$ cat config.mk
export PLATFORM = ihp-sg13g2
export DESIGN_NAME = matmult_seq
export DESIGN_NICKNAME = d
export VERILOG_FILES = /design/src/rtl/matmult_seq.sv
export SDC_FILE = /design/constraint.sdc
export NUM_CORES = 2
export LEC_CHECK = 0
export ABC_AREA = 1
export BUFFER_PORTS_ARGS = -buffer_cell sg13g2_buf_4
export CORE_UTILIZATION = 50
export CTS_CLUSTER_SIZE = 4
export DETAILED_ROUTE_END_ITERATION = 7
export GPL_ROUTABILITY_DRIVEN = 0
export PLACE_DENSITY = 0.76
export SLEW_MARGIN = 20
export SYNTH_ARGS = -nofsm -noshare
export SYNTH_HDL_FRONTEND = slang
export SYNTH_SLANG_ARGS = --single-unit
$ cat constraint.sdc
create_clock -name clk -period 5.3 [get_ports clk]
set_input_delay 0.265 -clock clk [delete_from_list [all_inputs] [get_ports clk]]
set_output_delay 0.265 -clock clk [all_outputs]
set_load 0.01 [all_outputs]
$ cat src/rtl/matmult_seq.sv
// Time-multiplexed NxN matrix multiplier (C = A*B or C += A*B) built around one MAC.
// Operand pairs stream in row-major order; C elements stream out row-major.
module matmult_seq #(
  parameter int N      = 3,
  parameter int DW     = 32,
  parameter int OW     = 32,
  parameter bit SIGNED = 1'b0
) (
  input  logic          clk,
  input  logic          rst,
  input  logic          in_valid,
  output logic          in_ready,
  input  logic [DW-1:0] in_a,
  input  logic [DW-1:0] in_b,
  input  logic          in_accum,
  output logic          out_valid,
  input  logic          out_ready,
  output logic [OW-1:0] out_c,
  output logic          out_last,
  output logic          busy
);

  localparam int NN = N * N;
  localparam int IW = (N > 1) ? $clog2(N) : 1;
  localparam int MW = (NN > 1) ? $clog2(NN) : 1;

  typedef enum logic [1:0] {LOAD, COMP, OUT} state_t;

  state_t        state;
  logic [DW-1:0] a_mem [NN];
  logic [DW-1:0] b_mem [NN];
  logic [OW-1:0] c_mem [NN];
  logic [OW-1:0] acc;
  logic [MW-1:0] ld_idx;
  logic [MW-1:0] out_idx;
  logic [IW-1:0] ci, cj, ck;
  logic          mode;

  logic [MW-1:0] a_idx, b_idx, c_idx;
  logic [OW-1:0] prod, seed, sum;
  logic          k_last, j_last, i_last, ld_last, out_end;

  function automatic logic [OW-1:0] ext(input logic [DW-1:0] x);
    if (SIGNED) return OW'($signed(x));
    else        return OW'(x);
  endfunction

  // Single MAC datapath: acc is reseeded on the first k of every (i,j) dot product.
  always_comb begin
    a_idx   = MW'(int'(ci) * N + int'(ck));
    b_idx   = MW'(int'(ck) * N + int'(cj));
    c_idx   = MW'(int'(ci) * N + int'(cj));
    prod    = ext(a_mem[a_idx]) * ext(b_mem[b_idx]);
    seed    = mode ? c_mem[c_idx] : '0;
    sum     = ((ck == '0) ? seed : acc) + prod;
    k_last  = (ck == IW'(N - 1));
    j_last  = (cj == IW'(N - 1));
    i_last  = (ci == IW'(N - 1));
    ld_last = (ld_idx == MW'(NN - 1));
    out_end = (out_idx == MW'(NN - 1));
  end

  // Operand storage needs no reset; stale contents are always overwritten by a full load.
  always_ff @(posedge clk) begin
    if (state == LOAD && in_valid && in_ready) begin
      a_mem[ld_idx] <= in_a;
      b_mem[ld_idx] <= in_b;
    end
  end

  always_ff @(posedge clk) begin
    if (rst) begin
      state     <= LOAD;
      in_ready  <= 1'b1;
      out_valid <= 1'b0;
      out_c     <= '0;
      out_last  <= 1'b0;
      busy      <= 1'b0;
      ld_idx    <= '0;
      out_idx   <= '0;
      ci        <= '0;
      cj        <= '0;
      ck        <= '0;
      acc       <= '0;
      mode      <= 1'b0;
      for (int unsigned x = 0; x < NN; x++) c_mem[x] <= '0;
    end else begin
      case (state)
        LOAD: begin
          if (in_valid) begin
            if (ld_idx == '0) mode <= in_accum;
            if (ld_last) begin
              ld_idx   <= '0;
              state    <= COMP;
              in_ready <= 1'b0;
              busy     <= 1'b1;
            end else begin
              ld_idx <= ld_idx + 1'b1;
            end
          end
        end

        COMP: begin
          acc <= sum;
          if (k_last) begin
            c_mem[c_idx] <= sum;
            ck           <= '0;
            if (j_last) begin
              cj <= '0;
              ci <= i_last ? '0 : ci + 1'b1;
            end else begin
              cj <= cj + 1'b1;
            end
          end else begin
            ck <= ck + 1'b1;
          end
          // C[0][0] was finalised long before the last step, so it can be presented now.
          if (k_last && j_last && i_last) begin
            state     <= OUT;
            out_valid <= 1'b1;
            out_idx   <= '0;
            out_c     <= c_mem[0];
            out_last  <= 1'b0;
          end
        end

        OUT: begin
          if (out_ready) begin
            if (out_end) begin
              state     <= LOAD;
              out_valid <= 1'b0;
              out_last  <= 1'b0;
              out_c     <= '0;
              out_idx   <= '0;
              in_ready  <= 1'b1;
              busy      <= 1'b0;
            end else begin
              out_idx  <= out_idx + 1'b1;
              out_c    <= c_mem[out_idx + 1'b1];
              out_last <= ((out_idx + 1'b1) == MW'(NN - 1));
            end
          end
        end

        default: state <= LOAD;
      endcase
    end
  end

endmodule

Word-level counts from Yosys, hierarchy flattened
Memories as Yosys holds them, arrays and structs flattened.
Cells that the tools add are included.

operators by class
  multiply operators = 3
  eq/ne operators = 13
  reductions and logical operators = 18
  muxes and demuxes = 47
  $add $sub $neg = 9

operators by type and width
  kind                                                                number
  32-bit two-way mux                                                  6
  32-bit case mux with 2 select lines                                 1
  32-bit adder                                                        1
  32-bit by 32-bit multiplier with 32-bit output                      1
  32-bit OR reduction                                                 1
  1-bit two-way mux                                                   21
  4-bit two-way mux                                                   5
  2-bit two-way mux                                                   8
  4-bit equality test, second input constant                          3
  2-bit != test, second input constant                                5
  5-bit AND reduction                                                 2
  3-bit AND reduction                                                 3
  4-bit by 1-bit adder with 4-bit output, second input constant       2
  4-bit by 2-bit adder with 4-bit output                              2
  2-bit equality test, second input constant                          4
  2-bit by 2-bit multiplier with 4-bit output, second input constant  2
  1-bit case mux with 2 select lines                                  4
  4-bit case mux with 2 select lines                                  1
  2-bit by 1-bit adder with 2-bit output, second input constant       3
  2-bit case mux with 3 select lines                                  1
  4-bit by 3-bit adder with 4-bit output                              1
  1-bit logical AND                                                   4
  2-bit logical NOT                                                   2
  4-bit logical NOT                                                   1
  4 further kinds                                                     6

storage, ports and cells
  bits of input ports = 69
  logic and storage cells = 106
  output and inout bits = 36
  RAM bits = 864
  memories = 3
  bits in registers = 85

memory list
  memory  depth  width  rd ports  clocked after memory_dff  write ports  line  RTL
  a_mem   9      32     1         0                         1            30    logic [DW-1:0] a_mem [NN];
  b_mem   9      32     1         0                         1            31    logic [DW-1:0] b_mem [NN];
  c_mem   9      32     3         0                         9            32    logic [OW-1:0] c_mem [NN];

Logic depth before layout (Yosys ltp)
  depth after elaboration = 7
  depth in mapped cells = 70
  depth with buffers taken out = 61

Worst setup path after synthesis
OpenSTA, ideal clock, no wires.

  path kind = register -> register
  start point = register ci[0]
  end point = register acc[31]
  library setup time = 0.122 ns
  required time = 5.178 ns
  cell stages (with the launch flop) = 53
  path buffers = 16
  path slack = 0.297 ns
  arrival time = 4.881 ns
  clock period less this slack = 5.003 ns
  path through = dfrbpq_1 > buf_16 > buf_16 > xor2_1 > a21oi_2 > nand2_2 > buf_16 > nand2_2 > buf_8 > buf_16 > inv_4 > buf_16 > buf_16 > buf_16 > buf_16 > buf_16 > buf_16 > buf_16 > [17 not listed] > xor2_1 > xor2_1 > xor2_1 > xor2_1 > xor2_1 > xor2_1 > xor2_1 > nor2_2 > inv_2 > nand2_1 > nor2_2 > nand2_2 > nand2_2 > nand2_2 > nand3_1 > buf_8 > nand2_2 > a21oi_2

between the ends
  word-level cells in the longest chain between the ends = 6
  elaborated cells between the ends (all ways) = 9
  those cells by class = add/sub: 3; mul: 2; mux: 2; memory: 2

ends and longest elaborated chain
  element                                                                    line    RTL
  start: declaration                                                         36      logic [IW-1:0] ci, cj, ck;
  start signal: assignment                                                   110     ci <= i_last ? '0 : ci + 1'b1;
  2-bit by 2-bit multiplier with 4-bit output (*)                            50, 52
  parallel branches: the longest is 4 deep, another holds memory 9 x 32 bit  -
  32-bit adder (*)                                                           55      sum = ((ck == '0) ? seed : acc) + prod;
  end signal: assignment                                                     104     acc <= sum;
  end: declaration                                                           33      logic [OW-1:0] acc;

Mark *: on every way between the ends.
A chain may end at the register's enable or synchronous reset.

==> metrics.cfg <==
[die]
num_io_pins=105
initial_core_util_pct=50.25
nWellTaps=0
fp.dieH_um=558.7
die_area_um2=312200
core_area_um2=272900
die-width_um=558.7
fp-row-count=138

[synthesis]
syn_area_per_cell_um2=13.56
yosysSeqAreaShare_pct=38.48
synth-seq-cells=1077
yosys.cell_types.count=38
ys_warn_count=3
dominantRegCellSynth=dfrbpq_1
synth.cell_area_um2=137100
syn_inst=10110

[finish]
final_cell_area_um2=178100
nFillCells=12955
drive_gt1_share_pct=11.58
syn_to_final_growth_pct=29.89
final_nets=13333
antennaDiodeCount=0

[grt]
grt_start_max_net_pins=17
grt_pass1_vias=75059
grt_use_total_pct=14.06
grt-ovfl-total=0
grt_pass1_wl_mm=531.2
antenna_found_initial=0

[timing]
finalCritPeriodShare_pct=108.1
grt_setup_unrepaired=true
setup_viol=154
fin_skew_ns=0.03984
finalHoldViolCount=0
setup_ws_ns=-0.4274
period_needed_ns=5.727
drv_fanout=1
worst_pin_slew_ns=0.9470
whs_ns=0.2416
relSlewSlack_pct=62.23
max_freq_mhz=174.6
slew_violations=0

[setup_path]
slowest_delay_ns=0.23
arrival_ns=6.04
crit_path_end_kind=flop
r2r_end=c_mem[5][30]
critPathLaunchType=flop
rr_worst_depth=55
critPathTopFamily=simple AND/OR/NAND/NOR gates
worstPathRequired_ns=5.61
crit_path_max_fanout=7
path_class=reg -> reg
crit_buf_inv=16
rrSetupSlack_ns=-0.43
slowest_stage=dfrbpq_2
r2r_start=ci[0]

[clock_network]
cts_made_buffers=351
clkTransAtPathRegs_ns=0.02
cts_root_buf=buf_16
h-tree-depth=6
cts_sinks=1077
clk_latency_ns=0.46
tritoncts=built
max-clock-path-buffers=4

[routing]
wl_metal4_mm=34.92
drcViolationCount=0
route.metal3.wl_mm=149.2
metal2_length_mm=171.9
vias_per_cell=6.043
routed_wirelength_mm=357.3
drtIter0Drc=6635
firstDrtPassIters=6
antenna_left=0
via_count=80406
post_drt_wl_per_cell_um=26.85

[placement]
placed_area_um2=153100
io_buffer_count=104
hpwl_mm=259.9

[hold_path]
min-delay-start=out_ready
hold_end=out_c[16]
hp-class=in -> reg
hold_path_depth=5

[flow_run]
max_cap_violations=0

[outcome]
violations=max-fanout violations, negative setup slack
status=finished, violations left

[metrics by stage]
stage	std cells	setup TNS [ns]	utilization [%]	worst slack, ns
5_1_grt	13306	-123.34	65.27	-0.8965
3_5_place_dp	12379	-23.88	56.10	-0.3089
3_3_place_gp	12379	-5.122	56.10	-0.1049
4_1_cts	13139	-0.07905	64.25	-0.03289
6_report	13306	-40.35	65.27	-0.4274
2_1_floorplan	11186	0	-	0.2968
[logic make-up (layout without fill, tap and decap cells)]
group | Yosys count | in the layout | synth area share, %
buffers and inverters | 1580 | 3700 | 10.80
XOR/XNOR | 874 | 874 | 9.251
AO/OA/AOI/OAI | 2344 | 2344 | 16.39
flip-flops | 1077 | 1077 | 38.48
other | 1 | 1077 | 0.005293
AND/OR/NAND/NOR | 4214 | 4214 | 24.82
multiplexers | 20 | 20 | 0.2646
[state kept, by name, indices dropped and copies added, names as in the netlist, 2 cells and up]
name,cells
a_mem,288
acc,32
b_mem,288
c_mem,416
ci,2
cj,2
ck,2
ld_idx,4
out_c,32
out_idx,4
state,2
[worst max-delay path by stage]
stage / cells after the start / slack [ns] / to / from
after floorplan: 52 / 0.30 / acc[31] / ci[0]
after global placement: 57 / -0.10 / c_mem[4][31] / ci[0]
after detailed placement: 56 / -0.31 / c_mem[4][31] / ci[0]
after CTS: 45 / -0.03 / c_mem[4][30] / ci[0]
after global routing: 55 / -0.90 / c_mem[5][30] / ci[0]
final: 55 / -0.43 / c_mem[5][30] / ci[0]
[worst reg2reg max path: cells and delay by family (launching register included)]
family / cells / stage delay (ns)
buffers and inverters: 16 / 1.50
flip-flops: 1 / 0.23
XOR/XNOR: 8 / 1.17
AO/OA/AOI/OAI: 4 / 0.51
AND/OR/NAND/NOR: 27 / 2.17
[metal layers]
| metal | global-route usage [%] | vias to the layer above | part of all wire, % |
|---|---|---|---|
| Metal4 | 1.479 | 143 | 9.8 |
| Metal3 | 21.64 | 4708 | 42 |
| Metal5 | 0.01083 | - | 0.35 |
| Metal1 | - | 38926 | - |
| Metal2 | 34.34 | 36629 | 48 |
[synthesized netlist by cell type, types with 82 or more instances]
cell | count | area (um2)
and2_1 | 82 | 743.9
buf_1 | 527 | 3825
a21oi_1 | 823 | 7466
a21o_1 | 110 | 1397
a22oi_1 | 264 | 2864
xor2_1 | 511 | 7417
nand2_2 | 172 | 1872
xnor2_1 | 363 | 5269
o21ai_1 | 1084 | 9834
nand2_1 | 2029 | 14730
buf_2 | 105 | 952.6
buf_8 | 101 | 2382
nand2b_1 | 230 | 2087
nand3_1 | 575 | 5216
nor2b_1 | 168 | 1524
nor2_1 | 752 | 5458
dfrbpq_1 | 1077 | 52760
inv_1 | 652 | 3549
[repair_timing]
action | CTS | global route
endpoints found under the setup margin | 163 | 255
gates resized for setup | 188 | 256
hold endpoints to repair | 266 | 0
pin swaps | 209 | 269
hold buffers | 67 | 0
setup buffers | 299 | 189
[final cells by class]
class / instances / area, um2 / area share (%)
multi-input cells: 7452 / 70570 / 39.62
flip-flops and latches: 1077 / 52770 / 29.62
repair buffers: 2589 / 24940 / 14.00
clock buffers: 393 / 17830 / 10.01
tie cells: 1077 / 7816 / 4.388
inverters: 716 / 4202 / 2.359
clock inverters: 2 / 12.70 / 0.007130
[cells in the final DEF (no fill, tap or decap), drive strengths merged]
cell,count
buf,2915
nand2,2201
o21ai,1084
tiehi,1077
dfrbpq,1077
a21oi,861
nor2,788
inv,718
nand3,575
xor2,511
xnor2,363
a22oi,264
nand2b,246
nor2b,178
a21o,110
and2,82
nand4,75
dlygate4sd3,67
nand3b,55
a221oi,25
mux2,20
nor3,11
nor4,1
or2,1
and3,1
Power is left out: the tool's default activity adds up to more than one toggle a clock period on the data nets, which glitch-free logic cannot reach.
